<file path="src/rtl/wb_sequencer.sv">
// wb_sequencer: merges single-cycle ALU results and buffered LSU results onto
// the register file's single write port, and tracks outstanding slow
// destinations in a scoreboard so decode can stall on RAW/WAW hazards.
// Optional build macro WB_STATS_EN adds stall_cycles / alu_preempt counters.
module wb_sequencer #(
  parameter int XLEN  = 32,
  parameter int DEPTH = 4
) (
  input  logic            clk,
  input  logic            rst,
  input  logic            alu_valid,
  input  logic [4:0]      alu_rd,
  input  logic [XLEN-1:0] alu_data,
  input  logic            lsu_valid,
  output logic            lsu_ready,
  input  logic [4:0]      lsu_rd,
  input  logic [XLEN-1:0] lsu_data,
  input  logic            issue_valid,
  input  logic            issue_slow,
  input  logic [4:0]      issue_rd,
  input  logic [4:0]      issue_rs1,
  input  logic [4:0]      issue_rs2,
  output logic            stall,
  output logic [31:0]     pending,
`ifdef WB_STATS_EN
  output logic [31:0]     stall_cycles,
  output logic [31:0]     alu_preempt,
`endif
  output logic            RegWrite,
  output logic [4:0]      rd,
  output logic [XLEN-1:0] WriteData
);

  localparam int AW = $clog2(DEPTH);
  localparam logic [AW:0] FULL = (AW+1)'(DEPTH);

  logic [4:0]      fifo_rd   [DEPTH];
  logic [XLEN-1:0] fifo_data [DEPTH];
  logic [AW-1:0]   wr_ptr, rd_ptr;
  logic [AW:0]     count;

  logic        alu_wr, push, pop, sb_set;
  logic [4:0]  head_rd;
  logic [31:0] pending_nxt;

  // Port arbitration: ALU always wins; the FIFO head drains when the ALU is idle.
  // lsu_ready comes from the registered count, so a full FIFO refuses a push
  // even on a cycle where it pops.
  always_comb begin
    alu_wr    = alu_valid && (alu_rd != 5'd0);
    lsu_ready = (count < FULL);
    push      = lsu_valid && lsu_ready;
    pop       = !alu_wr && (count != '0);
    head_rd   = fifo_rd[rd_ptr];
    stall     = issue_valid && (((issue_rs1 != 5'd0) && pending[issue_rs1]) ||
                                ((issue_rs2 != 5'd0) && pending[issue_rs2]) ||
                                ((issue_rd  != 5'd0) && pending[issue_rd]));
    sb_set    = issue_valid && !stall && issue_slow && (issue_rd != 5'd0);
  end

  // Scoreboard next value: commit clears, issue sets, set wins on collision.
  always_comb begin
    pending_nxt = pending;
    if (pop && (head_rd != 5'd0)) pending_nxt[head_rd] = 1'b0;
    if (sb_set) pending_nxt[issue_rd] = 1'b1;
    pending_nxt[0] = 1'b0;
  end

  // FIFO storage; contents need no reset because count gates every read.
  always_ff @(posedge clk) begin
    if (push) begin
      fifo_rd[wr_ptr]   <= lsu_rd;
      fifo_data[wr_ptr] <= lsu_data;
    end
  end

  // FIFO pointers and occupancy.
  always_ff @(posedge clk or posedge rst) begin
    if (rst) begin
      wr_ptr <= '0;
      rd_ptr <= '0;
      count  <= '0;
    end else begin
      if (push) wr_ptr <= wr_ptr + 1'b1;
      if (pop)  rd_ptr <= rd_ptr + 1'b1;
      case ({push, pop})
        2'b10:   count <= count + 1'b1;
        2'b01:   count <= count - 1'b1;
        default: count <= count;
      endcase
    end
  end

  // Registered write port; rd/WriteData hold when nothing commits.
  always_ff @(posedge clk or posedge rst) begin
    if (rst) begin
      RegWrite  <= 1'b0;
      rd        <= 5'd0;
      WriteData <= '0;
    end else if (alu_wr) begin
      RegWrite  <= 1'b1;
      rd        <= alu_rd;
      WriteData <= alu_data;
    end else if (pop && (head_rd != 5'd0)) begin
      RegWrite  <= 1'b1;
      rd        <= head_rd;
      WriteData <= fifo_data[rd_ptr];
    end else begin
      RegWrite  <= 1'b0;
    end
  end

  // Scoreboard register.
  always_ff @(posedge clk or posedge rst) begin
    if (rst) pending <= '0;
    else     pending <= pending_nxt;
  end

`ifdef WB_STATS_EN
  // Saturating statistics counters.
  always_ff @(posedge clk or posedge rst) begin
    if (rst) begin
      stall_cycles <= '0;
      alu_preempt  <= '0;
    end else begin
      if (stall && (stall_cycles != '1)) stall_cycles <= stall_cycles + 1'b1;
      if (alu_wr && (count != '0) && (alu_preempt != '1)) alu_preempt <= alu_preempt + 1'b1;
    end
  end
`endif

endmodule

</file>
<file path="config.mk">
export PLATFORM = ihp-sg13g2
export DESIGN_NAME = wb_sequencer
export DESIGN_NICKNAME = d
export VERILOG_FILES = /design/src/rtl/wb_sequencer.sv
export SDC_FILE = /design/constraint.sdc
export NUM_CORES = 1
export LEC_CHECK = 0
export BUFFER_PORTS_ARGS = -buffer_cell sg13g2_buf_2
export CORE_MARGIN = 20
export CORE_UTILIZATION = 55
export DETAILED_ROUTE_END_ITERATION = 8
export PLACE_DENSITY = 0.79
export SLEW_MARGIN = 0
export SYNTH_ARGS = -nofsm -noshare
export SYNTH_HDL_FRONTEND = slang
export SYNTH_SLANG_ARGS = --single-unit
</file>
<file path="constraint.sdc">
create_clock -name clk -period 3.6 [get_ports clk]
set_clock_uncertainty 0.15 [all_clocks]
set_input_delay 0.54 -clock clk [delete_from_list [all_inputs] [get_ports clk]]
set_output_delay 0.54 -clock clk [all_outputs]
set_load 0.005 [all_outputs]
</file>
<file path="ihp-sg13g2_excerpts/config.mk">
# Some lines of ihp-sg13g2/config.mk
# A value set with ?= is a default, which the design's own settings replace.
export DONT_USE_CELLS += \
sg13g2_lgcp_1 \
sg13g2_sighold \
sg13g2_slgcp_1 \
sg13g2_dfrbp_2
export IO_PLACER_V ?= Metal2
export IO_PLACER_H ?= Metal3
export CORE_MARGIN ?= 17.5
export PLACE_DENSITY ?= 0.65
export MIN_ROUTING_LAYER    ?= Metal2
export MAX_ROUTING_LAYER    ?= Metal5
</file>
<file path="ihp-sg13g2_excerpts/tech.lef">
# Some lines of ihp-sg13g2/lef/sg13g2_tech.lef
LAYER Metal1
  TYPE ROUTING ;
  DIRECTION HORIZONTAL ;
  PITCH 0.42 ;
  WIDTH 0.16 ;
END Metal1
LAYER Metal2
  TYPE ROUTING ;
  DIRECTION VERTICAL ;
  PITCH 0.48 ;
  WIDTH 0.20 ;
END Metal2
LAYER Metal3
  TYPE ROUTING ;
  DIRECTION HORIZONTAL ;
  PITCH 0.42 ;
  WIDTH 0.20 ;
END Metal3
LAYER Metal4
  TYPE ROUTING ;
  DIRECTION VERTICAL ;
  PITCH 0.48 ;
  WIDTH 0.20 ;
END Metal4
LAYER Metal5
  TYPE ROUTING ;
  DIRECTION HORIZONTAL ;
  PITCH 0.42 ;
  WIDTH 0.20 ;
END Metal5
# Some lines of ihp-sg13g2/lef/sg13g2_stdcell.lef
SITE CoreSite
  CLASS CORE ;
  SIZE 0.48 BY 3.78 ;
END CoreSite
</file>
<file path="ihp-sg13g2_excerpts/setRC.tcl">
# Some lines of ihp-sg13g2/setRC.tcl
# Resistance in kohm and capacitance in pF, per um of wire. Final timing uses extracted values instead.
set_layer_rc -layer Metal2 -resistance 2.53519E-03 -capacitance 1.69121E-04
set_layer_rc -layer Metal3 -resistance 1.54329E-03 -capacitance 1.82832E-04
set_layer_rc -layer Metal4 -resistance 6.31424E-04 -capacitance 1.66454E-04
set_layer_rc -layer Metal5 -resistance 6.84051E-04 -capacitance 8.57431E-05
set_wire_rc -signal -resistance 2.07259E-03 -capacitance 1.73072E-04
set_wire_rc -clock -resistance 2.48603E-03 -capacitance 1.44812E-04
</file>
<file path="ihp-sg13g2_excerpts/cells.lib">
/* Parts of the Liberty data used for synthesis and timing (excerpt, values as in the source). It
   holds, for a selection of cell families, the type with the most instances after synthesis of the
   first run. It also covers part of the worst setup path after synthesis of the first run. Some of
   that path's arcs have their delay table, with only the index points near the path's slews and
   loads. Of an arc's conditions, only those that set its delay on the path are kept. Further tables
   are examples, with their first few index points only. Everything else is left out. */
/* ihp-sg13g2/lib/sg13g2_stdcell_typ_1p20V_25C.lib */
library (sg13g2_stdcell_typ_1p20V_25C) {
  delay_model : table_lookup;
  capacitive_load_unit (1,pf);
  leakage_power_unit : "1pW";
  time_unit : "1ns";
  voltage_unit : "1V";
  nom_temperature : 25;
  nom_voltage : 1.2;
  operating_conditions (sg13g2_stdcell_typ_1p20V_25C) {
    process : 1;
    temperature : 25;
    voltage : 1.2;
  }
  lu_table_template (TIMING_DELAY_7x7ds1) {
    variable_1 : input_net_transition;
    variable_2 : total_output_net_capacitance;
  }
  power_lut_template (passive_POWER_7x1ds1) {
    variable_1 : input_transition_time;
  }
  cell (sg13g2_a221oi_1) {
    area : 14.5152;
    pin (Y) {
      direction : "output";
      function : "!((A1*A2)+(B1*B2)+C1)";
      timing () {
        related_pin : "A1";
        timing_sense : negative_unate;
        timing_type : combinational;
        when : "(A2 * B1 * !B2 * !C1)";
        cell_rise (TIMING_DELAY_7x7ds1) {
          index_1 ("0.0186, 0.0966");
          index_2 ("0.001, 0.0234, 0.039");
          values ( \
            "0.10679, 0.30735, 0.444921", \
            "0.135137, 0.3378, 0.475713" \
          );
        }
      }
    }
    pin (A1) {
      direction : "input";
      capacitance : 0.00296655;
      rise_capacitance : 0.00294125;
      fall_capacitance : 0.00299185;
    }
    pin (A2) {
      direction : "input";
      capacitance : 0.00300247;
      rise_capacitance : 0.00305076;
      fall_capacitance : 0.00295419;
    }
    pin (B1) {
      direction : "input";
      capacitance : 0.00292453;
      rise_capacitance : 0.00291621;
      fall_capacitance : 0.00293285;
    }
    pin (B2) {
      direction : "input";
      capacitance : 0.00302059;
      rise_capacitance : 0.00308525;
      fall_capacitance : 0.00295594;
    }
    pin (C1) {
      direction : "input";
      capacitance : 0.0028559;
      rise_capacitance : 0.00293337;
      fall_capacitance : 0.00277843;
    }
  }
  cell (sg13g2_buf_1) {
    area : 7.2576;
    cell_leakage_power : 110.317;
    pin (X) {
      direction : "output";
      function : "A";
    }
    pin (A) {
      direction : "input";
      capacitance : 0.00226339;
      rise_capacitance : 0.00229273;
      fall_capacitance : 0.00223405;
    }
  }
  cell (sg13g2_buf_4) {
    area : 14.5152;
    pin (X) {
      direction : "output";
      function : "A";
      timing () {
        related_pin : "A";
        timing_sense : positive_unate;
        timing_type : combinational;
        cell_fall (TIMING_DELAY_7x7ds1) {
          index_1 ("0.0186, 0.0966");
          index_2 ("0.001, 0.0936, 0.156");
          values ( \
            "0.0624446, 0.126646, 0.162059", \
            "0.0998451, 0.165055, 0.200625" \
          );
        }
      }
    }
    pin (A) {
      direction : "input";
      capacitance : 0.00370215;
      rise_capacitance : 0.0038592;
      fall_capacitance : 0.00354511;
    }
  }
  cell (sg13g2_dfrbpq_1) {
    area : 48.9888;
    cell_leakage_power : 510.516;
    pin (Q) {
      direction : "output";
      function : "IQ";
    }
    pin (CLK) {
      direction : "input";
      capacitance : 0.00276968;
      rise_capacitance : 0.00296935;
      fall_capacitance : 0.00253673;
      internal_power () {
        rise_power (passive_POWER_7x1ds1) {
          index_1 ("0.0186, 0.0966");
          values ( \
            "0.0110468, 0.0106605" \
          );
        }
      }
    }
    pin (D) {
      direction : "input";
      capacitance : 0.00141962;
      rise_capacitance : 0.00140953;
      fall_capacitance : 0.00142972;
    }
    pin (RESET_B) {
      direction : "input";
      capacitance : 0.00508666;
      rise_capacitance : 0.00509659;
      fall_capacitance : 0.00507838;
    }
    ff (IQ,IQN) {
      clear : "RESET_B'";
      clocked_on : "CLK";
      next_state : "D";
    }
  }
  cell (sg13g2_mux2_1) {
    area : 18.144;
    cell_leakage_power : 246.339;
    pin (X) {
      direction : "output";
      function : "(!S*A0)+(S*A1)";
    }
    pin (A0) {
      direction : "input";
      capacitance : 0.00278055;
      rise_capacitance : 0.00282301;
      fall_capacitance : 0.00273808;
    }
    pin (A1) {
      direction : "input";
      capacitance : 0.00288461;
      rise_capacitance : 0.0029269;
      fall_capacitance : 0.00284232;
    }
    pin (S) {
      direction : "input";
      capacitance : 0.00505031;
      rise_capacitance : 0.00509659;
      fall_capacitance : 0.00500403;
    }
  }
  cell (sg13g2_nand3_1) {
    area : 9.072;
    pin (Y) {
      direction : "output";
      function : "!(A*B*C)";
      timing () {
        related_pin : "A";
        timing_sense : negative_unate;
        timing_type : combinational;
        cell_fall (TIMING_DELAY_7x7ds1) {
          index_1 ("0.0966, 0.174");
          index_2 ("0.001, 0.0234");
          values ( \
            "0.0694206, 0.217081", \
            "0.0856332, 0.252329" \
          );
        }
      }
    }
    pin (A) {
      direction : "input";
      capacitance : 0.00287977;
      rise_capacitance : 0.00291574;
      fall_capacitance : 0.0028438;
    }
    pin (B) {
      direction : "input";
      capacitance : 0.00300949;
      rise_capacitance : 0.00311491;
      fall_capacitance : 0.00290407;
    }
    pin (C) {
      direction : "input";
      capacitance : 0.00297917;
      rise_capacitance : 0.00310025;
      fall_capacitance : 0.00285809;
    }
  }
  cell (sg13g2_o21ai_1) {
    area : 9.072;
    cell_leakage_power : 126.64;
    pin (Y) {
      direction : "output";
      function : "!((A1+A2)*B1)";
    }
    pin (A1) {
      direction : "input";
      capacitance : 0.00337155;
      rise_capacitance : 0.00346418;
      fall_capacitance : 0.00327892;
    }
    pin (A2) {
      direction : "input";
      capacitance : 0.0033406;
      rise_capacitance : 0.00352754;
      fall_capacitance : 0.00315366;
    }
    pin (B1) {
      direction : "input";
      capacitance : 0.00320963;
      rise_capacitance : 0.00329962;
      fall_capacitance : 0.00311964;
    }
  }
  cell (sg13g2_or2_1) {
    area : 9.072;
    pin (X) {
      direction : "output";
      function : "(A+B)";
      timing () {
        related_pin : "B";
        timing_sense : positive_unate;
        timing_type : combinational;
        cell_fall (TIMING_DELAY_7x7ds1) {
          index_1 ("0.0186, 0.0966");
          index_2 ("0.001, 0.0234");
          values ( \
            "0.0860163, 0.150795", \
            "0.117977, 0.183621" \
          );
        }
      }
    }
    pin (A) {
      direction : "input";
      capacitance : 0.00246875;
      rise_capacitance : 0.0024593;
      fall_capacitance : 0.00247819;
    }
    pin (B) {
      direction : "input";
      capacitance : 0.00229712;
      rise_capacitance : 0.00234896;
      fall_capacitance : 0.00224527;
    }
  }
}
</file>
======== Use of the excerpt's cells after synthesis of the first run ========
cells by type
  cell type         count  area (um2)
  mux2_1            234    4245.7
  dfrbpq_1          224    10973.5
  o21ai_1           55     499.0
  buf_1             36     261.3
  buf_4             9      130.6
  nand3_1           9      81.6
  a221oi_1          4      58.1
  or2_1             3      27.2
  other types (27)  317    4276.4
  total             891    20553.3

======== Cell delays on the worst setup path before layout of the first run ========
Ideal clock, no wire load.
launch
  path type ............................... in2out
  input arrival ........................... 0.5400 ns
arcs
  cell type  pins   edge in and out  slew at the input (ns)  fanout  load capacitance (pF)  arc delay (ns)
  buf_4      A->X   rise->rise       0.0000                  7       0.0337                 0.0875
  mux4_1     S0->X  rise->fall       0.0496                  1       0.0022                 0.2150
  or2_1      B->X   fall->fall       0.0362                  1       0.0030                 0.0990
  a221oi_1   A1->Y  fall->rise       0.0283                  1       0.0029                 0.1275
  nand3_1    A->Y   rise->fall       0.1077                  1       0.0036                 0.0888
  buf_4      A->X   fall->fall       0.0690                  10      0.0359                 0.1110
  nor3_1     A->Y   fall->rise       0.0431                  1       0.0030                 0.1025
  a21oi_1    A1->Y  rise->fall       0.0853                  1       0.0050                 0.0833
end of the path
  data arrival time ....................... 1.4547 ns
  required time ........................... 2.9100 ns
  path slack .............................. 1.4553 ns

==> results of run 1 <==
## through the flow
| stage | worst slack, ps | power (mW) |
|---|---|---|
| final | 799 | 10.1 |
| after global routing | 673 | 10.6 |
| after CTS | 801 | 10.2 |
| after detailed placement | 809 | 8.26 |
| after global placement | 894 | 8.17 |
| after floorplan | 1380 | 7.41 |
## cell usage in the layout, fill, tap and decap left out, drive strengths merged, types with 5 or more instances in the layout
cell and instances:
nand2 35, nand3 9, inv 29, o21ai 55
tiehi 148, mux4 44, nand2b 19, nor3 13
dfrbpq 224, nor2 29, mux2 234, nand4 21
a21oi 28, nor2b 20, buf 279, a21o 14
and2 13, a22oi 5
## logic make-up (layout without fill, tap and decap cells)
kind of cell	after synthesis	count (layout)	synth area share (%)
mux	278	278	28.8
flops	224	224	53.4
simple gates	175	175	7.81
compound gates	106	106	5.10
buf+inv	100	308	4.39
xor+xnor	6	6	0.424
other cells	2	149	0.0706
## flip-flops by register name, indices dropped and copies added (netlist names)
signal     count
fifo_data    128
WriteData     32
pending       31
fifo_rd       20
rd             5
count          3
rd_ptr         2
wr_ptr         2
RegWrite       1
## power breakdown
group	switching, mW	total, mW	internal, mW
Sequential	0.485	5.48	5.00
Clock	0.683	1.91	1.23
Combinational	1.08	2.74	1.65
Total	2.25	10.1	7.87
## area by class of cell
| class | count | area, µm² |
|---|---|---|
| inverter | 29 | 158 |
| clock buffer | 33 | 1390 |
| timing repair buffer | 246 | 2100 |
| sequential | 224 | 11000 |
| tie | 149 | 1080 |
| multi-input combinational | 565 | 8660 |
| fill | 1668 | 12100 |
## routing by layer
| layer | wire [µm] | track usage (%) | vias to the layer above |
|---|---|---|---|
| Metal1 | - | - | 4003 |
| Metal2 | 20700 | 22.9 | 3580 |
| Metal3 | 17600 | 15.0 | 167 |
| Metal4 | 845 | 0 | 0 |
| Metal5 | 0 | 0 | - |
## worst register-to-register path, stage by stage, from the launching register on
cell	delay [ps]
dfrbpq_1	290
buf_1	380
mux4_1	350
nor3_2	170
a21oi_1	100
nor2_1	530
buf_1	340
mux2_1	210
## worst max-delay path by stage
stage | end | slack, ps | depth (start not counted)
2_1_floorplan | RegWrite | 1380 | 1
3_3_place_gp | stall | 890 | 11
3_5_place_dp | stall | 810 | 11
4_1_cts | stall | 800 | 11
5_1_grt | stall | 670 | 11
6_report | stall | 800 | 11
==> results.txt, run 1 <==
Post-CTS Hold Buffers = 0
Fraction of layout cells with a size suffix above 1 = 16.8%
CTS root buffer = buf_8
Slew headroom = 72.9%
Resize count post-CTS = 0
Run status = complete, no violations
Peak VDD IR = 4.57 mV
CTS HTree Levels = 2
First-pass GRT wire length = 59000 µm
PD cells = 416 nW/µm²
Synth Area per Inst = 23.1 µm²
Max-fanout violation count = 0
Total leakage power = 924 nW
CORE AREA = 36500 µm²
Vias in the first global route = 8204
Crit path max fanout = 8
Final ANT Viol Nets = 0
Area after DPL = 23000 µm²
Critical path capture point type = primary output
CP delay by family, top = buffers and inverters
Antenna fix cells = 0
Initial core utilization = 56.4%
Synth cell types = 35
Period utilisation layout = 77.8%
Worst path cell trace = buf_2 -> buf_1 -> buf_1 -> mux2_1 -> a22oi_1 -> o21ai_1 -> a221oi_1 -> nand3_1 -> nor3_1 -> a21oi_1 -> buf_2
DP Cell Count = 1213
CTS Sinks = 224
Core Rows = 50
Core Util, Final = 66.8%
Syn-to-layout area delta = 18.5%
Hold_ws = 133 ps
Synth Cell Area = 20600 µm²
Post-CTS Setup Inserts = 0
DIE HEIGHT = 233 µm
Crit path time final = 2800 ps
Worst path slowest cell = nand3_1
CTS max path bufs = 3
WS Path Type = primary input to primary output
DIE WIDTH = 233 µm
Yosys top cell area share = 53.4%
Die area = 54400 µm²
Slew Viols, Final = 0
Clock-pin slew of the registers on the worst-case setup and hold paths = 30 ps
Post-Route WL = 39100 µm
Nets = 1343
WP data required = 2910 ps
Vias per std cell = 6.22
Crit path launch = issue_rd[1]
Seq/Total Area, Yosys = 53.4%
Crit start category = primary input
DR iter-0 viols = 348
Worst slew pin tran = 681 ps
CTS buffer count = 33
Reg-to-Reg Start = rd_ptr[0]
Worst skew pair latency = 310 ps
Unrepaired setup endpoints after global routing = false
Fin cells = 1246
Crit path DAT = 2110 ps
Final Hold Viols = 0
Hold Crit Start = rd[2]
I/O pins = 167
# Taps = 0
Synth top cells by count = 234 x mux2_1, 224 x dfrbpq_1, 55 x o21ai_1, 44 x mux4_1, 36 x buf_1
Setup TNS = 0 ps
Cells on worst reg2reg path = 7
Post-route cell area = 24400 µm²
Setup Viol. Count Final = 0
Most common cell in the synthesized netlist = mux2_1
TritonCTS clock tree = built
Top cells by area, synth = dfrbpq_1 53%, mux2_1 21%, mux4_1 8.2%
Cells after synthesis = 891
Pre-Repair DR Iteration Count = 4
Synth Register Bits = 224
All-Layer GR Usage = 9.26%
Hold Path Depth = 2
RR Endpoint = WriteData[6]
# Max-Cap Violations = 0
R2r setup slk = 980 ps
Hold EP = rd[2]
Post-detail-place hpwl = 30600 µm
Wire length per cell = 31.4 µm
# DRC = 0
Largest area contributor in the netlist = dfrbpq_1
Worst Hold Class = register to register
Buffers added on ports = 165
CP peak stage delay = 250 ps
Main flop type after synthesis = dfrbpq_1
Vias = 7750
Synthesis warning total = 1
Initial antenna violation count = 0
Fmax = 357 MHz
Total grt overflow = 0
Critical path buffers and inverters = 4
Pin count of the biggest net entering global routing = 9
Routability cong. = 0.544
Note: power is estimated with default switching activity, not from simulation.
==> run 2: changes to the inputs <==
- ABC_AREA: unset -> 1
- CORE_UTILIZATION: 55 -> 53
- clock period: 3.6 -> 2.3 ns (I/O delays scaled with it)
==> results.txt, run 2 <==
Run status = complete, no violations
Worst Hold Class = primary input to register
Crit path time final = 2090 ps
Pre-Repair DR Iteration Count = 5 (+1)
Post-CTS Hold Buffers = 0 (unchanged)
CTS root buffer = buf_8
XOR/XNOR Fraction of Synth Area = 0.268% (-0.16 points)
Slew Viols, Final = 0 (unchanged)
DR iter-0 viols = 679 (+95%)
Seq/Total Area, Yosys = 50.6% (-2.8 points)
CORE AREA = 39700 µm² (+8.9%)
Final Hold Viols = 0 (unchanged)
Most frequent cells in the layout = 354 x nand2_1, 224 x dfrbpq_1, 176 x o21ai_1, 175 x buf_2, 148 x tiehi
CTS HTree Levels = 2 (unchanged)
Wire length per cell = 25.3 µm (-19%)
DIE HEIGHT = 242 µm (+3.9%)
Post-synthesis simple-gate area fraction = 23.4% (+16 points)
Synth Area per Inst = 14.8 µm² (-36%)
Routed Metal4 length = 2240 µm (+160%)
Setup Viol. Count Final = 0 (unchanged)
CP peak stage delay = 260 ps (about the same)
Crit path DAT = 2120 ps (about the same)
Buffers added on ports = 165 (unchanged)
PD cells = 615 nW/µm² (+48%)
Setup WS pre-CTS = 209 ps (-600 ps)
WS Path Type = register to register
Reg-to-Reg Start = rd_ptr[0]
Main flop type after synthesis = dfrbpq_1
Worst path slowest cell = dfrbpq_1
Syn-to-layout area delta = 17.9%
Worst slew pin tran = 439 ps (-242 ps)
Vias = 10900 (+41%)
DIE WIDTH = 242 µm (+3.9%)
Worst skew pair latency = 310 ps (about the same)
Fraction of layout cells with a size suffix above 1 = 15.0% (-1.8 points)
Total leakage power = 1020 nW (+10%)
Max-fanout violation count = 0 (unchanged)
Biggest regs = fifo_data x128, WriteData x32, pending x31
Fmax = 478 MHz
Worst path cell trace = buf_1 -> buf_1 -> o21ai_1 -> nand2_2 -> nand3_1 -> o21ai_1 -> nand3_1 -> buf_1 -> buf_1 -> nor2_1 -> a21oi_2
Metal3 wire length = 20400 µm (+16%)
# Max-Cap Violations = 0 (unchanged)
Initial antenna violation count = 0 (unchanged)
CTS max path bufs = 3 (unchanged)
Commonest non-fill, non-tap cell in the layout = nand2_1
Synth top cells by count = 354 x nand2_1, 224 x dfrbpq_1, 176 x o21ai_1, 117 x a21oi_1, 112 x inv_1
Critical path capture point type = register
Initial core utilization = 54.6% (-1.7 points)
Antenna fix cells = 0 (unchanged)
Compound-cell area share of the yosys netlist = 16.9% (+12 points)
Crit path max fanout = 7 (-1)
Setup TNS = 0 ps (unchanged)
Most common cell in the synthesized netlist = nand2_1
Crit start category = register
Die area = 58700 µm² (+7.9%)
Yosys top cell area share = 50.6% (-2.8 points)
First-pass GRT wire length = 73000 µm (+24%)
I/O pins = 167 (unchanged)
CP dominant cell by count = buf_1
Slew headroom = 82.5% (+9.6 points)
Total grt overflow = 0 (unchanged)
Pin count of the biggest net entering global routing = 9 (unchanged)
Vias in the first global route = 10900 (+32%)
Critical path buffers and inverters = 4 (unchanged)
All-Layer GR Usage = 10.4% (+1.1 points)
# DRC = 0 (unchanged)
Period utilisation layout = 90.9%
Post-detail-place hpwl = 37200 µm (+22%)
WP data required = 2320 ps (-590 ps)
Post-CTS Setup Inserts = 0 (unchanged)
Synth cell types = 28 (-20%)
Vias per std cell = 5.87 (-5.6%)
# fillers = 2098 (+26%)
Crit path launch = rd_ptr[0]
Post-Route WL = 47100 µm (+20%)
Synth Register Bits = 224 (unchanged)
Cells after synthesis = 1463 (+64%)
Max reg flops = 128 (unchanged)
# Taps = 0 (unchanged)
Peak VDD IR = 16.3 mV (+260%)
Hold Crit Start = lsu_data[7]
DRT Metal2 WL = 24400 µm (+18%)
Resize count post-CTS = 0 (unchanged)
Core Rows = 52 (+4.0%)
Final ANT Viol Nets = 0 (unchanged)
Final worst-path setup slack = 208 ps (-590 ps)
Top cells by area, synth = dfrbpq_1 51%, nand2_1 12%, o21ai_1 7.4%
Synthesis warning total = 1 (unchanged)
Clock-pin slew of the registers on the worst-case setup and hold paths = 30 ps (about the same)
Largest reg by FF count = fifo_data
Largest area contributor in the netlist = dfrbpq_1
Mux contribution to synthesized area = 0% (-29 points)
Nets = 1958 (+46%)
CTS Sinks = 224 (unchanged)
CTS buffer count = 33 (unchanged)
CP delay by family, top = buffers and inverters
Routability cong. = 0.546 (+0.39%)
Synth Cell Area = 21700 µm² (+5.5%)
TritonCTS clock tree = built
Main combinational cell family by area after synthesis = simple AND/OR/NAND/NOR gates
Unrepaired setup endpoints after global routing = false
-- run 2: cell types whose count changed after synthesis, sizes merged, moves of 31 or more --
| cell | previous run | this run |
|---|---|---|
| nand2 | 35 | 361 |
| mux2 | 234 | 0 |
| o21ai | 55 | 176 |
| a21oi | 28 | 146 |
| nor2 | 29 | 134 |
| inv | 29 | 119 |
| nand3 | 9 | 62 |
| mux4 | 44 | 0 |
| buf | 71 | 102 |
-- run 2: layout make-up --
class / count / area, µm² / area share (%)
flip-flops and latches: 224 / 11000 / 42.9
multi-input cells: 1016 / 8810 / 34.4
repair buffers: 320 / 2650 / 10.3
clock buffers: 33 / 1390 / 5.43
tie cells: 149 / 1080 / 4.23
inverters: 119 / 682 / 2.67
-- run 2: cell families (layout without fill, tap and decap cells) --
group | Yosys count | after routing
simple gates | 639 | 639
compound gates | 373 | 373
buf+inv | 221 | 472
flops | 224 | 224
xor+xnor | 4 | 4
other cells | 2 | 149
-- run 2: worst reg2reg max path, stage delays in order (launching register included) --
cell and delay (ps):
dfrbpq_1 260, buf_1 160, buf_1 140, o21ai_1 90, nand2_2 80, nand3_1 200
o21ai_1 140, nand3_1 180, buf_1 230, buf_1 180, nor2_1 110, a21oi_2 50
-- run 2: layer usage --
layer   GRT usage, %  part of all wire [%]
Metal5             0                  0.13
Metal4         0.543                   4.7
Metal3          16.1                    43
Metal2          26.1                    52
-- run 2: power breakdown --
| group | internal, mW | switching (mW) |
|---|---|---|
| combinational | 1.61 | 2.72 |
| clock | 1.92 | 1.09 |
| sequential | 7.71 | 0.675 |
| total | 11.2 | 4.48 |
-- run 2: final timing paths --
| kind | endpoint | slack [ps] | cells after the start |
|---|---|---|---|
| max | WriteData[25] | 210 | 11 |
| min | fifo_data[3][7] | 120 | 3 |
| max reg2reg | WriteData[25] | 210 | 11 |
| min reg2reg | fifo_data[3][7] | 140 | 2 |
| max in group asynchronous | WriteData[19] | 1190 | 4 |
| min in group asynchronous | pending[6] | 270 | 2 |
-- run 2: through the flow --
step / hold WS (ps) / cells / instance area [µm²] / utilization (%) / power (mW)
floorplan: 117 / 1610 / 22800 / - / 11.3
global placement: 127 / 1828 / 24200 / 60.9 / 12.5
detailed placement: 132 / 1828 / 24200 / 60.9 / 12.7
CTS: 99.1 / 1861 / 25600 / 64.4 / 15.7
global route: 91.3 / 1861 / 25600 / 64.4 / 16.5
finish: 118 / 1861 / 25600 / 64.4 / 15.7
==> run 3: changes to the inputs <==
- ABC_AREA: 1 -> unset
- CORE_UTILIZATION: 53 -> 52
- PLACE_DENSITY: 0.79 -> 0.78
==> results.txt, run 3 (synthesis gave the netlist of run 1 again) <==
Initial core utilization = 53.8% (-0.83 points)
Setup TNS = 0 ps (unchanged)
TritonCTS clock tree = built
Hold_ws = 110 ps (-8.23 ps)
DIE WIDTH = 239 µm (-1.4%)
CP delay by family, top = buffers and inverters
Setup Viol. Count Final = 0 (unchanged)
Total grt overflow = 0 (unchanged)
Crit start category = primary input
CP peak stage delay = 260 ps (about the same)
Critical path capture point type = primary output
Nets = 1359 (-31%)
CTS root buffer = buf_8
DRT Metal2 WL = 21500 µm (-12%)
Buffers added on ports = 165 (unchanged)
Vias in the first global route = 8316 (-23%)
DR iter-0 viols = 477 (-30%)
Most frequent cells in the layout = 234 x mux2_1, 224 x dfrbpq_1, 180 x buf_2, 148 x tiehi, 78 x buf_1
Post-detail-place hpwl = 31400 µm (-16%)
DIE HEIGHT = 239 µm (-1.4%)
CTS max path bufs = 3 (unchanged)
Max-fanout violation count = 0 (unchanged)
Run status = complete, no violations
Post-CTS Hold Buffers = 0 (unchanged)
FF+latch area = 11000 µm² (unchanged)
# Max-Cap Violations = 0 (unchanged)
Wire length per cell = 31.9 µm (+26%)
WP data required = 1800 ps (-520 ps)
Routed Metal4 length = 917 µm (-59%)
Max reg flops = 128 (unchanged)
WS Path Type = primary input to primary output
Worst path slowest cell = mux4_1
Vias = 7782 (-29%)
# DRC = 0 (unchanged)
CTS buffer count = 33 (unchanged)
Final ANT Viol Nets = 0 (unchanged)
Biggest regs = fifo_data x128, WriteData x32, pending x31
Final worst-path setup slack = 188 ps (-20.6 ps)
I/O pins = 167 (unchanged)
CTS HTree Levels = 2 (unchanged)
Fmax = 473 MHz (-0.98%)
Slew Viols, Final = 0 (unchanged)
Routability cong. = 0.575 (+5.1%)
Antenna fix cells = 0 (unchanged)
Fraction of layout cells with a size suffix above 1 = 17.7% (+2.8 points)
First-pass GRT wire length = 61000 µm (-16%)
Peak VDD IR = 10.6 mV (-35%)
Core Rows = 51 (-1.9%)
Worst path cell trace = buf_2 -> buf_1 -> buf_1 -> mux4_1 -> nand2b_1 -> a21oi_2 -> inv_1 -> nor3_1 -> a21oi_1 -> buf_2
Pre-Repair DR Iteration Count = 5 (unchanged)
Final Hold Viols = 0 (unchanged)
Initial antenna violation count = 0 (unchanged)
Worst Hold Class = primary input to register
Post-Route WL = 40300 µm (-15%)
Crit path max fanout = 6 (-1)
Period utilisation layout = 91.8% (+0.90 points)
Critical path buffers and inverters = 5 (+1)
Setup WS pre-CTS = 142 ps (-66.9 ps)
Crit path time final = 2110 ps (+20.6 ps)
Metal3 wire length = 17800 µm (-13%)
Slew headroom = 82.2% (-0.25 points)
All-Layer GR Usage = 9.12% (-1.3 points)
Crit path DAT = 1620 ps (-500 ps)
Area of the multi-input gates = 8660 µm² (-1.6%)
Die area = 57000 µm² (-2.9%)
Commonest non-fill, non-tap cell in the layout = mux2_1
Worst skew pair latency = 300 ps (about the same)
# Taps = 0 (unchanged)
Syn-to-layout area delta = 19.4%
Total leakage power = 1030 nW (+0.76%)
Worst slew pin tran = 445 ps (+6.27 ps)
Clock-pin slew of the registers on the worst-case setup and hold paths = 30 ps (about the same)
Unrepaired setup endpoints after global routing = false
Pin count of the biggest net entering global routing = 9 (unchanged)
Vias per std cell = 6.17 (+5.0%)
Largest reg by FF count = fifo_data
CORE AREA = 38200 µm² (-3.8%)
PD cells = 649 nW/µm² (+5.5%)
CTS Sinks = 224 (unchanged)
# fillers = 1802 (-14%)
## run 3: worst register-to-register path, stage delays in order, from the launching register on
cell      delay [ps]
dfrbpq_1         360
mux4_1           410
nor3_2           190
a21oi_1          100
nor2_1           120
buf_8            130
buf_1            230
mux2_1           210
## run 3: through the flow
stage	cells	total power [mW]	utilization, %	instance area [µm²]
after floorplan	1038	11.6	-	21600
after global placement	1228	12.9	60.5	23100
after detailed placement	1228	13.0	60.5	23100
after CTS	1261	16.0	64.2	24500
after global routing	1262	16.6	64.2	24500
final	1262	15.9	64.2	24500
## run 3: layer usage
metal | up-vias | GRT usage [%] | share of wire (%)
Metal5 | - | 0 | 0
Metal4 | 0 | 0.174 | 2.3
Metal3 | 157 | 14.5 | 44
Metal2 | 3584 | 22.7 | 53
Metal1 | 4041 | - | -
## run 3: timing repair
action                                  4_1_cts  5_1_grt
endpoints found under the setup margin        0        1
resized for setup                             0        0
setup buffers                                 0        1
## run 3: worst paths after layout
| check | startpoint | endpoint | slack [ps] | cells after the start |
|---|---|---|---|---|
| worst max-delay path | issue_rs2[2] | stall | 190 | 10 |
| worst min-delay path | lsu_data[17] | fifo_data[1][17] | 110 | 2 |
| worst max register to register | rd_ptr[0] | WriteData[13] | 270 | 7 |
| worst min register to register | rd[3] | rd[3] | 130 | 2 |
| max in group asynchronous | rst | WriteData[9] | 1240 | 4 |
| min in group asynchronous | rst | pending[20] | 270 | 2 |
## run 3: layout make-up
cell class	count	share of cell area [%]
Clock buffer	33	5.66
Sequential cell	224	44.7
Inverter	29	0.643
Multi-Input combinational cell	565	35.3
Timing Repair Buffer	262	9.24
Tie cell	149	4.41
## run 3: power breakdown
group / internal, mW / switching [mW]
combinational: 2.62 / 1.71
clock: 1.92 / 1.07
sequential: 7.82 / 0.779
